### src/rtl/sprite_addr_gen.sv
`default_nettype none
// ============================================================================
// sprite_addr_gen : raster position -> shared sprite-image ROM address,
//                   fixed-priority over NUM_SPRITES instances, 2-cycle latency.
// Optional macro SPRITE_HFLIP_EN adds per-sprite horizontal mirroring.
// Revision: 1.0
// ============================================================================
module sprite_addr_gen #(
  parameter int WIDTH       = 73,
  parameter int HEIGHT      = 9,
  parameter int SCALE_LOG2  = 2,
  parameter int NUM_SPRITES = 4,
  localparam int ADDR_W     = $clog2(WIDTH * HEIGHT),
  localparam int ID_W       = (NUM_SPRITES > 1) ? $clog2(NUM_SPRITES) : 1
) (
  input  logic                      pixel_clk_in,
  input  logic                      rst_in,
  input  logic [10:0]               hcount_in,
  input  logic [9:0]                vcount_in,
  input  logic                      frame_start_in,
  input  logic [11*NUM_SPRITES-1:0] pos_x_in,
  input  logic [10*NUM_SPRITES-1:0] pos_y_in,
  input  logic [NUM_SPRITES-1:0]    enable_in,
`ifdef SPRITE_HFLIP_EN
  input  logic [NUM_SPRITES-1:0]    hflip_in,
`endif
  output logic [ADDR_W-1:0]         image_addr,
  output logic                      in_sprite,
  output logic [ID_W-1:0]           sprite_id
);

  localparam int SX_W = (WIDTH > 1) ? $clog2(WIDTH) : 1;
  localparam int SY_W = (HEIGHT > 1) ? $clog2(HEIGHT) : 1;
  localparam logic [11:0]     X_LIM  = 12'(WIDTH << SCALE_LOG2);
  localparam logic [11:0]     Y_LIM  = 12'(HEIGHT << SCALE_LOG2);
  localparam logic [SX_W-1:0] SX_MAX = SX_W'(WIDTH - 1);

  // Frame-stable shadow copies of the per-sprite configuration
  logic [11*NUM_SPRITES-1:0] pos_x_q;
  logic [10*NUM_SPRITES-1:0] pos_y_q;
  logic [NUM_SPRITES-1:0]    en_q;
  logic [NUM_SPRITES-1:0]    flip_en;

  always_ff @(posedge pixel_clk_in) begin
    if (rst_in) begin
      pos_x_q <= '0;
      pos_y_q <= '0;
      en_q    <= '0;
    end else if (frame_start_in) begin
      pos_x_q <= pos_x_in;
      pos_y_q <= pos_y_in;
      en_q    <= enable_in;
    end
  end

`ifdef SPRITE_HFLIP_EN
  logic [NUM_SPRITES-1:0] flip_q;

  always_ff @(posedge pixel_clk_in) begin
    if (rst_in) begin
      flip_q <= '0;
    end else if (frame_start_in) begin
      flip_q <= hflip_in;
    end
  end

  assign flip_en = flip_q;
`else
  assign flip_en = '0;
`endif

  // Per-sprite offsets; a raster left of / above a sprite wraps to a large value
  logic [11:0]            dx [NUM_SPRITES];
  logic [11:0]            dy [NUM_SPRITES];
  logic [NUM_SPRITES-1:0] hit;

  for (genvar g = 0; g < NUM_SPRITES; g++) begin : g_sprite
    assign dx[g]  = {1'b0, hcount_in} - {1'b0, pos_x_q[11*g +: 11]};
    assign dy[g]  = {2'b0, vcount_in} - {2'b0, pos_y_q[10*g +: 10]};
    assign hit[g] = en_q[g] && (dx[g] < X_LIM) && (dy[g] < Y_LIM);
  end

  logic            found;
  logic            any_d;
  logic [ID_W-1:0] id_d;
  logic [SX_W-1:0] sx_d;
  logic [SY_W-1:0] sy_d;

  always_comb begin
    found = 1'b0;
    id_d  = '0;
    sx_d  = '0;
    sy_d  = '0;
    any_d = |hit;
    for (int i = 0; i < NUM_SPRITES; i++) begin
      if (!found && hit[i]) begin
        found = 1'b1;
        id_d  = ID_W'(i);
        sx_d  = SX_W'(dx[i] >> SCALE_LOG2);
        sy_d  = SY_W'(dy[i] >> SCALE_LOG2);
        if (flip_en[i]) begin
          sx_d = SX_MAX - sx_d;
        end
      end
    end
  end

  logic            any_q;
  logic [ID_W-1:0] id1_q;
  logic [SX_W-1:0] sx_q;
  logic [SY_W-1:0] sy_q;

  always_ff @(posedge pixel_clk_in) begin
    if (rst_in) begin
      any_q <= 1'b0;
      id1_q <= '0;
      sx_q  <= '0;
      sy_q  <= '0;
    end else begin
      any_q <= any_d;
      id1_q <= id_d;
      sx_q  <= sx_d;
      sy_q  <= sy_d;
    end
  end

  // Stage-1 coordinates are already zero on a miss, so the address follows
  logic [ADDR_W-1:0] addr_d;
  logic [ADDR_W-1:0] addr_q;
  logic              in_q;
  logic [ID_W-1:0]   id2_q;

  assign addr_d = ADDR_W'(32'(sy_q) * 32'(WIDTH) + 32'(sx_q));

  always_ff @(posedge pixel_clk_in) begin
    if (rst_in) begin
      addr_q <= '0;
      in_q   <= 1'b0;
      id2_q  <= '0;
    end else begin
      addr_q <= addr_d;
      in_q   <= any_q;
      id2_q  <= id1_q;
    end
  end

  assign image_addr = addr_q;
  assign in_sprite  = in_q;
  assign sprite_id  = id2_q;

endmodule
`default_nettype wire

### config.mk
export PLATFORM = asap7
export DESIGN_NAME = sprite_addr_gen
export DESIGN_NICKNAME = d
export VERILOG_FILES = /design/src/rtl/sprite_addr_gen.sv
export SDC_FILE = /design/constraint.sdc
export NUM_CORES = 1
export LEC_CHECK = 0
export CAP_MARGIN = 0
export CORE_MARGIN = 1.5
export CORE_UTILIZATION = 47
export CORNER = BC
export DETAILED_ROUTE_END_ITERATION = 16
export DONT_BUFFER_PORTS = 1
export GPL_ROUTABILITY_DRIVEN = 0
export MAX_ROUTING_LAYER = M5
export PLACE_DENSITY_LB_ADDON = 0.15
export SKIP_LAST_GASP = 1
export SYNTH_ARGS = -nofsm -noshare
export SYNTH_HDL_FRONTEND = slang
export SYNTH_SLANG_ARGS = --single-unit
export TNS_END_PERCENT = 20
### constraint.sdc
# times in ps, capacitances in fF
create_clock -name pixel_clk_in -period 620 [get_ports pixel_clk_in]
set_clock_uncertainty 5 [all_clocks]
set_input_delay 124 -clock pixel_clk_in [delete_from_list [all_inputs] [get_ports pixel_clk_in]]
set_output_delay 124 -clock pixel_clk_in [all_outputs]
set_load 1 [all_outputs]
== After elaboration in Yosys (flattened, before gate mapping) ==
Cells that the tools add are included.

* Bits in registers: 115
* Output and inout bits: 13
* Input port bits: 112

* $mul: 1
* Muxes and demuxes: 14
* Add/subtract/negate cells: 9
* Reduce and logical (&&, ||, !) cells: 15
* $lt $le $gt $ge: 8

{| class="wikitable"
|+ Operators by type and width
! kind !! number
|-
| 12-bit by 6-bit < comparator with 1-bit output (second input constant) || 4
|-
| 12-bit by 9-bit < comparator with 1-bit output (second input constant) || 4
|-
| 11-bit by 11-bit subtractor with 12-bit output || 4
|-
| 10-bit by 10-bit subtractor with 11-bit output || 4
|-
| 7-bit two-way mux || 4
|-
| 4-bit two-way mux || 4
|-
| 1-bit logical AND || 11
|-
| 10-bit by 7-bit adder with 10-bit output || 1
|-
| 4-bit by 7-bit multiplier with 10-bit output (second input constant) || 1
|-
| 1-bit two-way mux || 4
|-
| 2-bit two-way mux || 2
|-
| 4-bit OR reduction || 1
|-
| 1-bit zero test || 3
|}

== Depth between registers and ports, before layout ==
Gate-level depths: netlist (run 1).

* Depth in word-level cells: 14
* Mapped depth: 19
* Gate-level depth less buffers: 18

== Worst setup path before layout (run 1) ==
OpenSTA, ideal clock, no wires.

* Path type: in2reg
* From: input vcount_in[1]
* To: register sy_q[2]
* Setup time: 15.1 ps
* Arrival time: 474.0 ps
* Buffers on the path: 2
* Cell stages on the path: 19
* Path slack: 125.9 ps
* Cells stage by stage: BUFx4f -> MAJx2 -> MAJx2 -> MAJx2 -> MAJx2 -> MAJx2 -> MAJx2 -> INVx1 -> FAx1 -> XOR2x2 -> AO21x1 -> OA211x2 -> NOR2x1 -> AOI211x1 -> NAND3x1 -> OR4x2 -> BUFx12f -> NOR2x2 -> OA31x2

* Word-level cells in the longest chain between the ends: 13
* Elaborated cells on any way between the ends: 25
* Those cells by class: add/sub (4); order compare (4); mux (7); reduce/logical (10)

{| class="wikitable"
|+ Ends and longest elaborated chain
! element !! RTL line !! source
|-
| start, declared || 19 || <nowiki>input logic [9:0] vcount_in,</nowiki>
|-
| 10-bit by 10-bit subtractor with 11-bit output || 79 || <nowiki>assign dy[g] = {2'b0, vcount_in} - {2'b0, pos_y_q[10*g +: 10]};</nowiki>
|-
| 12-bit by 6-bit < comparator with 1-bit output || 80 || <nowiki>assign hit[g] = en_q[g] && (dx[g] < X_LIM) && (dy[g] < Y_LIM);</nowiki>
|-
| 1-bit logical AND || 80 ||
|-
| 1-bit two-way mux || 96 || <nowiki>if (!found && hit[i]) begin</nowiki>
|-
| 1-bit zero test || 96 ||
|-
| 1-bit logical AND || 96 ||
|-
| 1-bit two-way mux || 96 ||
|-
| 1-bit zero test || 96 ||
|-
| 1-bit logical AND || 96 ||
|-
| 1-bit two-way mux || 96 ||
|-
| 1-bit zero test || 96 ||
|-
| 1-bit logical AND || 96 ||
|-
| 4-bit two-way mux (*) || 96 ||
|-
| end signal, assigned || 123 || <nowiki>sy_q <= sy_d;</nowiki>
|-
| end, declared || 111 || <nowiki>logic [SY_W-1:0] sy_q;</nowiki>
|}

Every way passes the cells marked *; elsewhere a longest branch is shown, timed or not.
A chain may end at the register's enable or synchronous reset.

== Worst setup path in the final report (run 1) ==
* From: input vcount_in[0]
* To: register sx_q[1]

* Word-level cells in the longest chain between the ends: 13
* Elaborated cells on any way between the ends: 25
* Those cells by class: add/sub (4); order compare (4); mux (7); reduce/logical (10)

{| class="wikitable"
|+ Ends and longest elaborated chain
! element !! RTL line !! source
|-
| 10-bit by 10-bit subtractor with 11-bit output || 79 ||
|-
| 12-bit by 6-bit < comparator with 1-bit output || 80 ||
|-
| 1-bit logical AND || 80 ||
|-
| 1-bit two-way mux || 96 ||
|-
| 1-bit zero test || 96 ||
|-
| 1-bit logical AND || 96 ||
|-
| 1-bit two-way mux || 96 ||
|-
| 1-bit zero test || 96 ||
|-
| 1-bit logical AND || 96 ||
|-
| 1-bit two-way mux || 96 ||
|-
| 1-bit zero test || 96 ||
|-
| 1-bit logical AND || 96 ||
|-
| 7-bit two-way mux (*) || 96 ||
|-
| end signal, assigned || 117 || <nowiki>sx_q <= '0;</nowiki>
|-
| end signal, assigned || 122 || <nowiki>sx_q <= sx_d;</nowiki>
|-
| end, declared || 110 || <nowiki>logic [SX_W-1:0] sx_q;</nowiki>
|}

Marks and branches as above.

==> flow_results.org, run 1 <==
** Min path
- Counting instances, the worst hold path has a depth of 1.
- Worst Hold Endpoint :: sprite_id[1]
- Hold Crit Class :: reg2reg
- The worst hold path begins at id1_q[1].

** Placed design
- IO buf count :: 0
- Summed over all nets, the half-perimeter wirelength after detailed placement is 2.27 mm.
- Number of cells after detailed placement :: 1,112

** Setup path
- Of all nets on the critical path, the largest fanout is 13.
- Counting cells, the worst reg-to-reg path comes to 18.
- The worst setup path is captured at a flip-flop.
- For the worst setup path, the data required time is 670 ps.
- The critical path in this run is classified as in2reg.
- In this run the critical register-to-register path is launched from pos_y_q[30].
- WP data arrival :: 509 ps
- For flop-to-flop paths, the worst setup slack is 176 ps.
- The worst register-to-register path ends at sx_q[1].
- The worst setup path is launched from a primary input.

** Clock tree
- Buffers added to address setup during post-CTS repair amount to 0.
- TritonCTS built the clock tree.
- The number of hold buffers added after CTS was 0.
- The root buffer cell chosen for the clock tree is BUFx4_ASAP7_75t_R.
- Number of buffers added by the clock tree synthesis step :: 17
- Clock transition at the registers of the reported paths :: 12 ps
- Num Clock Sinks :: 115
- Level count of the clock H-tree :: 4
- Maximum number of buffers from clock root to sink :: 2
- The number of gates resized after CTS was 0.
- Clock latency on the worst-skew pair, taken at its later pin, is 64 ps.

** Timing
- Count of final setup violators :: 0
- In this run the tightest slew margin relative to its limit is 24.8%.
- In the final timing run, aggregate negative setup slack is 0 ps.
- The number of endpoints with negative hold slack in the final report is 0.
- Unrepaired setup endpoints after global routing :: false
- F_max :: 2170 MHz
- Final Critical Period :: 460 ps
- Transition time at the pin with the least slew margin :: 241 ps
- Final Slew Violations :: 0
- Hold is met by 24.7 ps.
- Share of the clock period used by the worst path after layout :: 74.2%

** Global routing
- GRT Total Usage :: 11.0%
- Gr ovfl total :: 0
- Entering global routing, the biggest net connects 104 pins.
- First-pass GRT wire length :: 4.36 mm
- Vias in the first global route :: 8,163

** Final layout
- The filler cells instantiated in the layout total 1,483.
- Number of cells in the finished layout apart from fillers :: 1,144
- Area taken by multi-input logic gates :: 96.5 um^2
- The repair_antennas step left the layout with diodes totalling 0.
- Final core area utilization :: 49.1%
- Registers take 33.5 um^2.
- Relative to the synthesized area, the layout overhead comes to 3.18%.
- The post-route netlist has 46.9% of its cells at a drive strength greater than 1.
- Post-layout net count :: 1,129

** Flow run
- Total of max-cap violations :: 0

** Floorplanning
- Initial core utilization :: 47.6%
- The die covers 408 um^2.
- The core region is 292 um^2.
- Measured along the x axis, the die boundary spans 20.2 um.
- The die is 20.2 um tall.
- In this run the core area contains 63 standard-cell rows.
- I/O pins :: 125

** Logic synthesis
- Post-synthesis sequential area ratio :: 24.1%
- The synthesized netlist devotes 5.54% of its cell area to adder and majority cells.
- The synthesized design contains 115 register bits.
- Total number of yosys warnings :: 1
- Ranked by total cell area, the synthesized netlist is headed by DFFHQNx1_ASAP7_75t_R 24%, OA211x2_ASAP7_75t_R 9.7%, XNOR2x2_ASAP7_75t_R 6.9%.
- Main combinational cell family by area after synthesis :: compound AO/OA/AOI/OAI gates
- Summing the areas of all compound-gate instances in the mapped netlist gives 28.9% of the synthesized area.
- Summing the areas of all and, or, nand and nor instances in the mapped netlist gives 21.7% of the synthesized area.
- Summed over all instances, the cell type with the most area after synthesis is DFFHQNx1_ASAP7_75t_R.
- The mapped netlist covers 139 um^2.
- Synthesized instance count :: 1,057
- Synthesis produced a netlist with a net count of 1,181.
- Counting flops with an async set or reset pin after synthesis yields a share of 0%.
- Synth top area share :: 24.1%
- Library cells used by synthesis :: 48
- Averaged over all synthesized cells, the footprint is 0.132 um^2.
- Summing the areas of all xor and xnor instances in the mapped netlist gives 13.3% of the synthesized area.
- In the synthesized netlist the dominant register cell turns out to be DFFHQNx1_ASAP7_75t_R.

** Power and ir drop
- Leak Pwr :: 96.1 nW
- Pwr dens :: 7110 nW/um^2
- VDD sags by at most 2.83 mV.

** Drt
- After the first detailed-routing iteration, the DRC count stood at 263.
- Number of remaining DRC errors :: 0
- The first TritonRoute pass finished after 4 iterations.
- Wires add up to 2.88 mm.
- Vias per cell :: 8.01
- Vias after detailed routing :: 9,163
- WL per Instance :: 2.52 um
- Remaining number of nets flagged by the antenna check after routing :: 0

** Run status
- The run finished with clean final reports.
==> flip-flops by register name (all words and copies together) (netlist names) <==
register and flops:
pos_x_q 44, pos_y_q 40, image_addr 10, sx_q 7
en_q 4, sy_q 4, id1_q 2, sprite_id 2
any_q 1, in_sprite 1
==> through the flow <==
stage	instance area, um^2	power [mW]	setup slack (ps)
5_1_grt	143	1.05	158
3_5_place_dp	137	0.613	95.6
2_1_floorplan	139	0.604	126
3_3_place_gp	137	0.612	98.0
6_report	143	1.02	160
4_1_cts	143	1.03	165
==> power breakdown <==
| group | leakage [nW] | switching, mW | internal, mW | total [mW] |
|---|---|---|---|---|
| clock network | 6.22 | 0.132 | 0.282 | 0.414 |
| registers | 18.5 | 0.0253 | 0.296 | 0.321 |
| logic | 71.3 | 0.123 | 0.161 | 0.284 |
==> synthesized netlist by cell type (3+ instances only) <==
cell type,instances
AND2x2_ASAP7_75t_R,50
AND3x1_ASAP7_75t_R,28
AND4x1_ASAP7_75t_R,12
AND5x1_ASAP7_75t_R,4
AO211x2_ASAP7_75t_R,7
AO21x1_ASAP7_75t_R,41
AO221x1_ASAP7_75t_R,10
AO22x1_ASAP7_75t_R,17
AO31x2_ASAP7_75t_R,10
AO32x1_ASAP7_75t_R,5
AOI211x1_ASAP7_75t_R,17
AOI21x1_ASAP7_75t_R,17
AOI221x1_ASAP7_75t_R,3
AOI22x1_ASAP7_75t_R,5
BUFx2_ASAP7_75t_R,55
BUFx3_ASAP7_75t_R,14
BUFx4f_ASAP7_75t_R,4
DFFHQNx1_ASAP7_75t_R,115
FAx1_ASAP7_75t_R,12
INVx1_ASAP7_75t_R,61
MAJx2_ASAP7_75t_R,40
NAND2x1_ASAP7_75t_R,109
NAND3x1_ASAP7_75t_R,4
NOR2x1_ASAP7_75t_R,32
NOR2x2_ASAP7_75t_R,5
NOR3x1_ASAP7_75t_R,6
OA211x2_ASAP7_75t_R,116
OA21x2_ASAP7_75t_R,31
OA22x2_ASAP7_75t_R,9
OA31x2_ASAP7_75t_R,7
OAI21x1_ASAP7_75t_R,13
OR2x2_ASAP7_75t_R,41
OR3x1_ASAP7_75t_R,15
OR4x1_ASAP7_75t_R,10
OR5x1_ASAP7_75t_R,3
XNOR2x2_ASAP7_75t_R,60
XOR2x2_ASAP7_75t_R,53
==> cells in the final DEF (no fill, tap or decap), types with 3 or more instances in the layout <==
cell	count
NAND2x1_ASAP7_75t_R	109
AO32x1_ASAP7_75t_R	5
AND2x2_ASAP7_75t_R	50
AOI211x1_ASAP7_75t_R	17
AND4x1_ASAP7_75t_R	12
NOR2x2_ASAP7_75t_R	5
XOR2x2_ASAP7_75t_R	53
BUFx24_ASAP7_75t_R	4
AOI221x1_ASAP7_75t_R	3
OA22x2_ASAP7_75t_R	9
AO31x2_ASAP7_75t_R	10
AO21x1_ASAP7_75t_R	41
BUFx3_ASAP7_75t_R	5
MAJx2_ASAP7_75t_R	40
NOR2x1_ASAP7_75t_R	32
AO221x1_ASAP7_75t_R	10
NAND3x1_ASAP7_75t_R	4
AOI22x1_ASAP7_75t_R	5
OR4x1_ASAP7_75t_R	10
AND5x1_ASAP7_75t_R	4
OA21x2_ASAP7_75t_R	31
XNOR2x2_ASAP7_75t_R	60
INVx3_ASAP7_75t_R	5
FAx1_ASAP7_75t_R	12
OA211x2_ASAP7_75t_R	116
OA31x2_ASAP7_75t_R	7
AOI21x1_ASAP7_75t_R	17
BUFx12_ASAP7_75t_R	3
OR3x1_ASAP7_75t_R	15
NOR3x1_ASAP7_75t_R	6
OAI21x1_ASAP7_75t_R	13
OR5x1_ASAP7_75t_R	3
AND3x1_ASAP7_75t_R	28
OR2x2_ASAP7_75t_R	41
DFFHQNx1_ASAP7_75t_R	115
AO22x1_ASAP7_75t_R	17
BUFx10_ASAP7_75t_R	16
AO211x2_ASAP7_75t_R	7
INVx1_ASAP7_75t_R	59
==> final cells by class <==
class | instances | area share, %
Clock buffer | 26 | 4.19
Clock inverter | 6 | 0.356
Inverter | 61 | 1.89
Multi-Input combinational cell | 805 | 67.3
Sequential cell | 115 | 23.4
Tap cell | 126 | 2.56
Timing Repair Buffer | 5 | 0.305
==> critical path, stage by stage <==
cell and delay, ps:
OR2x2_ASAP7_75t_R 15, MAJx2_ASAP7_75t_R 22, MAJx2_ASAP7_75t_R 24, MAJx2_ASAP7_75t_R 21, MAJx2_ASAP7_75t_R 20, MAJx2_ASAP7_75t_R 20, MAJx2_ASAP7_75t_R 19, INVx1_ASAP7_75t_R 9
FAx1_ASAP7_75t_R 21, XOR2x2_ASAP7_75t_R 29, AO21x1_ASAP7_75t_R 15, OA211x2_ASAP7_75t_R 20, NOR2x1_ASAP7_75t_R 9, AOI211x1_ASAP7_75t_R 16, NAND3x1_ASAP7_75t_R 12, OR4x2_ASAP7_75t_R 56
OR2x2_ASAP7_75t_R 27, OA211x2_ASAP7_75t_R 25
==> worst max-delay path by stage <==
stage	end	slack, ps	start
CTS	sx_q[1]	165	vcount_in[0]
global route	sx_q[1]	158	vcount_in[0]
finish	sx_q[1]	160	vcount_in[0]
detailed placement	sx_q[1]	96	vcount_in[0]
global placement	sx_q[1]	98	vcount_in[0]
floorplan	sy_q[2]	126	vcount_in[1]
==> logic make-up (layout without fill, tap and decap cells) <==
logic type / after synthesis / count (layout)
AND/OR/NAND/NOR: 324 / 324
AO/OA/AOI/OAI: 314 / 314
buffers and inverters: 137 / 98
XOR/XNOR: 115 / 115
flip-flops: 115 / 115
adder cells (fa/ha/maj): 52 / 52
==> routing by layer <==
metal / vias up / track usage (%) / wire length (um)
M5: 0 / 3.82 / 169
M1: 3630 / - / -
M3: 421 / 14.2 / 1210
M6: 0 / - / 0
M2: 5010 / 20.5 / 1240
M7: - / - / 0
M4: 102 / 3.51 / 258
(Power assumes the default switching activity.)
==> run 2: changes to the inputs <==
--- a/config.mk
+++ b/config.mk
@@ -5,6 +5,7 @@
 export SDC_FILE = /design/constraint.sdc
 export NUM_CORES = 1
 export LEC_CHECK = 0
+export ABC_AREA = 1
 export CAP_MARGIN = 0
 export CORE_MARGIN = 1.5
 export CORE_UTILIZATION = 47
==> constraint.sdc (replaced) <==
# times in ps, capacitances in fF
create_clock -name pixel_clk_in -period 471 [get_ports pixel_clk_in]
set_clock_uncertainty 5 [all_clocks]
set_input_delay 94.2 -clock pixel_clk_in [delete_from_list [all_inputs] [get_ports pixel_clk_in]]
set_output_delay 94.2 -clock pixel_clk_in [all_outputs]
set_load 1 [all_outputs]
==> flow_results.org, run 2 <==
** Run status
- The flow ran to the end, and the final reports show no timing, DRC or antenna violations.

** Setup path
- The worst setup path is of the reg2reg kind.
- Critical Path RT :: 525 ps
- WP data arrival :: 409 ps
- STA classifies the critical path startpoint as a flip-flop.
- The worst setup path is captured at a flip-flop.
- Max Fanout on Critical Path :: 14

** Logic synthesis
- Post-synthesis sequential area ratio :: 21.9%
- Each instance of the synthesized netlist takes up on average 0.115 um^2.
- Synthesized instance count :: 1,330
- After synthesis, the largest area contributor takes up 21.9% of total cell area.
- Summed over all instances, the cell type with the most area after synthesis is DFFHQNx1_ASAP7_75t_R.
- The synthesized design contains 115 register bits.
- The most used flip-flop cell after synthesis is DFFHQNx1_ASAP7_75t_R.
- Most frequent cell after synthesis :: INVx1_ASAP7_75t_R
- Post-synth top cells :: 204 x INVx1_ASAP7_75t_R, 197 x NAND2x1_ASAP7_75t_R, 147 x NOR2x1_ASAP7_75t_R
- Fraction of registers with async set/reset :: 0%
- The netlist uses 36 different library cells.
- Synth top area cells :: DFFHQNx1_ASAP7_75t_R 22%, NAND2x1_ASAP7_75t_R 11%, NOR2x1_ASAP7_75t_R 8.4%
- Counting every net in the synthesized netlist gives 1,454.
- For this run, the number of Yosys warnings is 1.
- In this run the cell area of the synthesized design comes to 153 um^2.

** Timing
- Transition time at the pin with the least slew margin :: 209 ps
- The worst path in the final design needs a cycle of 355 ps, including I/O delays and setup.
- Count of final setup violators :: 0
- Hold violation count in the final report :: 0
- Min Hold Slack :: 22.2 ps
- For the final routed database, the setup TNS stands at 0 ps.
- Final WS setup :: 116 ps
- Setup repair after global routing left no endpoint under its margin.
- Timing would allow up to 2820 MHz.
- Headroom to the max-slew limit came out at 34.8%.
- Final Slew Violations :: 0
- After layout, the worst path uses 75.4% of the clock period.

** Clock tree
- Resize count post-CTS :: 0
- In this run the clock root is driven by a BUFx4_ASAP7_75t_R.
- Postcts setup bufs :: 0
- Num Clock Sinks :: 115
- Maximum number of buffers from clock root to sink :: 2
- Hold repair after CTS inserted 0 buffers.
- Clock transition at the registers of the reported paths :: 12 ps
- Clock insertion delay at the later pin of the skew report :: 65 ps
- TritonCTS built the clock tree.
- Level count of the clock H-tree :: 4
- In this run, CTS created clock tree buffers numbering 17.

** Drt
- WL per Instance :: 2.19 um
- Vias after detailed routing :: 10,013
- Vias per cell :: 6.95
- Remaining number of nets flagged by the antenna check after routing :: 0
- Pre-Repair DR Iteration Count :: 4
- For this block, the initial DRC count from the detailed router was 182.
- Detailed Route WL :: 3.15 mm
- In the routed design, unresolved DRC markers number 0.

** Min path
- The path class of the tightest hold or removal check is in2reg.

** Floorplanning
- Height of the chip :: 21.0 um
- The die covers 442 um^2.
- The floorplan step set the die width to 21.0 um.
- The initial utilization of the core area, before any placement, comes to 47.7%.
- For this design the top-level I/O count stands at 125.
- Core outline area :: 320 um^2
- The floorplan has 66 rows.

** Global routing
- First-pass GRT wire length :: 4.92 mm
- GRT Total Usage :: 11.6%
- Global-route track usage on M4 :: 2.97%
- Vias in the first global route :: 9,360
- Entering global routing, the biggest net connects 63 pins.
- Busiest metal layer after global routing :: M2
- For this run, global-route usage on M3 was measured as 16.5%.
- Summed over all layers, the global routing overflow is 0.
- For this run, global-route usage on M2 was measured as 20.9%.

** Power and ir drop
- Power after layout :: 1.43 mW
- Summed over all cells, the static leakage comes to 103 nW.
- IR analysis of the VDD net gives a maximum drop of 3.55 mV.
- In this run the power density over the cells is 9000 nW/um^2.

** Final layout
- For this run, the post-layout net count is 1,420.
- The post-route netlist has 28.5% of its cells at a drive strength greater than 1.
- The register with the most flip-flops in the layout has 44 of them.
- After routing the design area is 159 um^2.
- The library cell used most frequently in the layout, excluding fill and tap cells, is INVx1_ASAP7_75t_R.
- In the final layout, the multi-input gates occupy 105 um^2.
- Top register by number of flip-flops :: pos_x_q
- Final antenna diode count :: 0
- Leaving out fill and tap cells, the most frequent cells in the layout are 202 x INVx1_ASAP7_75t_R, 197 x NAND2x1_ASAP7_75t_R, 147 x NOR2x1_ASAP7_75t_R.
- The area growth from synthesis to layout is 3.75%.
- Sequential standard cell area :: 33.5 um^2
- Fill cells :: 1,764

** Flow run
- Total of max-cap violations :: 0

** Placed design
- DP HPWL :: 2.60 mm
- Once placement finished, the instance area stood at 152 um^2.
- IO buf count :: 0
- Timing analysis after detailed placement gives a worst setup slack of 60.6 ps.
## run 2: worst paths after layout
kind                                      end  cells past startpoint   startpoint  slack (ps)
worst max-delay path                  sx_q[0]                     17  pos_y_q[30]         116
worst min-delay path            image_addr[4]                      1       rst_in          22
worst max register to register        sx_q[0]                     17  pos_y_q[30]         116
worst min register to register   sprite_id[0]                      1     id1_q[0]          26
## run 2: layout make-up
cell class / count / area share (%)
Timing Repair Buffer: 6 / 0.405
Tap cell: 132 / 2.43
Multi-Input combinational cell: 947 / 66.3
Sequential cell: 115 / 21.1
Clock inverter: 3 / 0.138
Inverter: 209 / 5.85
Clock buffer: 29 / 3.77
## run 2: kinds of logic (layout without fill, tap and decap cells)
kind of cell	Yosys count	count (layout)	share of synthesized area, %
AND/OR/NAND/NOR	493	493	31.5
AO/OA/AOI/OAI	334	334	24.4
buffers and inverters	268	247	9.31
flip-flops	115	115	21.9
XOR/XNOR	100	100	10.5
adder cells (fa/ha/maj)	20	20	2.29
## run 2: worst max-delay path, cell delays in order, from the launching register on
cell and delay [ps]:
DFFHQNx1_ASAP7_75t_R 34, INVx1_ASAP7_75t_R 13, NAND2x1_ASAP7_75t_R 8, MAJx2_ASAP7_75t_R 20, MAJx2_ASAP7_75t_R 22, OA21x2_ASAP7_75t_R 14, OA21x2_ASAP7_75t_R 17, OAI22x1_ASAP7_75t_R 11
FAx1_ASAP7_75t_R 40, INVx1_ASAP7_75t_R 7, OA211x2_ASAP7_75t_R 26, OA211x2_ASAP7_75t_R 27, AND4x1_ASAP7_75t_R 14, NAND3x1_ASAP7_75t_R 15, NOR3x1_ASAP7_75t_R 10, BUFx3_ASAP7_75t_R 27
NAND3x1_ASAP7_75t_R 21, AOI21x1_ASAP7_75t_R 11
## run 2: per-stage QoR
step | utilization (%) | instances
after floorplan | - | 1330
after global placement | 47.5 | 1409
after detailed placement | 47.5 | 1409
after CTS | 49.5 | 1441
after global routing | 49.5 | 1441
final | 49.5 | 1441
## run 2: where the power goes
group | internal [mW] | total, mW | switching [mW]
sequential | 0.390 | 0.414 | 0.0248
clock | 0.359 | 0.528 | 0.169
combinational | 0.214 | 0.485 | 0.271
total | 0.962 | 1.43 | 0.464
## run 2: metal layers
metal,up-vias,share of wire [%],wire length [um]
M1,4124,-,-
M2,5375,42,1320
M3,398,45,1410
M4,116,7.6,239
M5,0,5.8,182
M6,0,0,0
M7,-,0,0
==> run 3: changes to the inputs <==
==> constraint.sdc (replaced) <==
# times in ps, capacitances in fF
create_clock -name pixel_clk_in -period 300 [get_ports pixel_clk_in]
set_clock_uncertainty 5 [all_clocks]
set_input_delay 60 -clock pixel_clk_in [delete_from_list [all_inputs] [get_ports pixel_clk_in]]
set_output_delay 60 -clock pixel_clk_in [all_outputs]
set_load 1 [all_outputs]
==> flow_results.org, run 3 (same netlist as run 2, synthesis figures left out) <==
** Run status
- Status :: finished, violations left
- Failing checks :: hold timing, setup timing

** Setup path
- For flop-to-flop paths, the worst setup slack is -30 ps.
- Worst setup EP type :: flip-flop
- The most critical setup path has its startpoint at pos_y_q[30].
- WP data arrival :: 384 ps
- Startpoint class of the critical path :: flip-flop
- Of all nets on the critical path, the largest fanout is 8.
- Worst reg2reg path endpoint :: sx_q[1]
- The startpoint identified for the worst register-to-register timing path is pos_y_q[30].
- Measured in cells, the most critical reg-to-reg path has a length of 17.
- For the worst setup path, the data required time is 354 ps.
- Critical path type :: reg2reg
- Capturing element of the worst setup path :: sx_q[1]

** Final layout
- Once layout is complete, the utilization of the core stands at 56.6%.
- In the final layout, the share of cells above drive strength 1 is 40.3%.
- Flip-flop count of the largest register after layout :: 44
- Area growth from synthesis to final layout :: 18.6%
- Commonest non-fill, non-tap cells in the layout :: 202 x INVx1_ASAP7_75t_R, 196 x NAND2x1_ASAP7_75t_R, 147 x NOR2x1_ASAP7_75t_R
- Most common cell after layout, fill and taps aside :: INVx1_ASAP7_75t_R
- Top register by number of flip-flops :: pos_x_q
- After the last flow step, the layout net total stands at 1,666.
- 0 antenna diodes ended up in the layout.

** Power and ir drop
- Pwr dens :: 13,500 nW/um^2
- The internal portion of the total power is 1.69 mW.
- Sequential cells account for 26.3% of the total power.
- For this design the total switching power over the nets is 762 uW.
- The share of total power dissipated in combinational logic is 37.3%.
- VDD sags by at most 5.81 mV.
- The clock network is responsible for 36.4% of the overall power.
- Leak Pwr :: 124 nW
- Switching share of total power :: 31.1%

** Drt
- In this run, the number of DRC markers left after iteration 0 of detailed routing was 114.
- Routed length on M3 :: 1.50 mm
- Summed over all layers, the routed wires come to 3.26 mm.
- DR WL M4 :: 235 um
- Vias per cell :: 6.49
- The first TritonRoute pass finished after 4 iterations.
- The detailed router put a total of 1.38 mm of wire on M2.
- Vias after detailed routing :: 10,932
- Number of remaining DRC errors :: 0
- After detailed routing, the average wire length per cell comes to 1.93 um.
- Remaining number of nets flagged by the antenna check after routing :: 0
- Top metal layer carrying routed signals :: M5

** Placed design
- The HPWL after detailed placement is 2.69 mm.
- IO buf count :: 0

** Global routing
- Entering global routing, the biggest net connects 41 pins.
- First-pass GRT wire length :: 5.16 mm
- The total overflow left after global routing is 0.
- Vias in the first global route :: 10,439
- Global routing used 12.1% of the available tracks across all layers.

** Timing
- The number of endpoints with negative hold slack in the final report is 15.
- Final total negative setup slack :: -418 ps
- Setup slack on the critical path of the routed design comes to -30.5 ps.
- Worst max-slew margin expressed relative to the limit :: 70.0%
- F_max :: 3030 MHz
- At the pin with the least slew margin, the transition time is 96.0 ps.
- Setup violations remaining at the end of the flow were counted as 16.
- Share of the clock period used by the worst path after layout :: 110%
- For the finished layout, the period the worst path requires is 330 ps.
- Unrepaired setup endpoints after global routing :: true
- Min Hold Slack :: -12.1 ps
- The final max-slew violation count is 0.

** Clock tree
- Num Clock Sinks :: 115
- TritonCTS built the clock tree.
- Buffers inserted during clock tree synthesis total 17.
- Clock-pin slew was measured on the worst setup and hold paths at 12 ps.
- Clock insertion delay at the later pin of the skew report :: 64 ps
- Clk Tree Root Cell :: BUFx4_ASAP7_75t_R
- In this run the number of H-tree levels came out at 4.
- Hold_buf cts :: 102
- Counting along the longest clock path gives a buffer depth of 2.

** Floorplanning
- Die Footprint :: 442 um^2
- Height of the chip :: 21.0 um
- The die is 21.0 um wide.
- Std cell rows :: 66
- For this configuration, the core starts out at a cell density of 47.7%.
- Core outline area :: 320 um^2
- I/O pins :: 125

** Flow run
- Total of max-cap violations :: 0

** Min path
- Hold Crit Class :: in2reg
[run 3: cell count changes in the layout (fill, tap and decap cells not counted), sizes merged]
cell  change
BUF     +246
INV       -2
[run 3: final cells by class]
| cell class | count | area, um^2 |
|---|---|---|
| multi-input cells | 947 | 106 |
| well taps | 132 | 3.85 |
| repair buffers | 252 | 21.7 |
| inverters | 209 | 9.27 |
| clock inverters | 1 | 0.0729 |
| fillers | 1797 | 139 |
| clock buffers | 29 | 6.63 |
| flip-flops and latches | 115 | 33.5 |
[run 3: stage by stage]
| step | std cells | worst slack (ps) | instance area [um^2] | total power, mW | hold slack [ps] |
|---|---|---|---|---|---|
| after floorplan | 1330 | -73.1 | 154 | 1.41 | 27.8 |
| after CTS | 1685 | -30.0 | 181 | 2.47 | -14.3 |
| after detailed placement | 1551 | -60.7 | 167 | 1.55 | 28.2 |
| final | 1685 | -30.5 | 181 | 2.45 | -12.1 |
| after global routing | 1685 | -42.8 | 181 | 2.53 | -16.4 |
| after global placement | 1551 | -59.0 | 167 | 1.55 | 28.2 |
[run 3: power by group through the flow]
stage / clock [mW] / sequential, mW / combinational (mW)
after floorplan: 0 / 0.657 / 0.748
after global placement: 0 / 0.662 / 0.883
after detailed placement: 0 / 0.662 / 0.886
after CTS: 0.903 / 0.647 / 0.919
after global routing: 0.925 / 0.648 / 0.955
final: 0.893 / 0.646 / 0.914
[run 3: worst max-delay path, stage by stage (launching register included)]
cell,delay [ps]
DFFHQNx1_ASAP7_75t_R,34
INVx1_ASAP7_75t_R,11
NAND2x1_ASAP7_75t_R,7
MAJx2_ASAP7_75t_R,20
MAJx2_ASAP7_75t_R,20
OA21x2_ASAP7_75t_R,13
OA21x2_ASAP7_75t_R,17
OAI22x1_ASAP7_75t_R,11
FAx1_ASAP7_75t_R,35
INVx1_ASAP7_75t_R,7
OA211x2_ASAP7_75t_R,25
OA211x2_ASAP7_75t_R,25
AND4x1_ASAP7_75t_R,14
NAND3x1_ASAP7_75t_R,14
NOR3x1_ASAP7_75t_R,14
BUFx6f_ASAP7_75t_R,23
NAND3x2_ASAP7_75t_R,16
AOI21x1_ASAP7_75t_R,7
[run 3: timing repair]
item / in CTS / in global routing
hold endpoints to repair: 110 / 15
setup buffers: 2 / 0
cloned: 0 / 0
setup endpoints to repair: 16 / 17
pin swaps: 13 / 0
resized for setup: 2 / 0
[run 3: how the worst min path moves through the flow]
stage,start,slack (ps),end,depth (start not counted)
2_1_floorplan,any_q,28,in_sprite,1
5_1_grt,rst_in,-16,image_addr[8],1
3_3_place_gp,id1_q[0],28,sprite_id[0],1
6_report,rst_in,-12,image_addr[8],1
3_5_place_dp,id1_q[0],28,sprite_id[0],1
4_1_cts,rst_in,-14,sy_q[1],1
[run 3: routing by layer]
metal,vias up,track usage (%)
M1,4606,-
M2,5831,21.7
M3,385,17.9
M4,110,2.53
M5,0,3.11
M6,0,-
M7,-,-
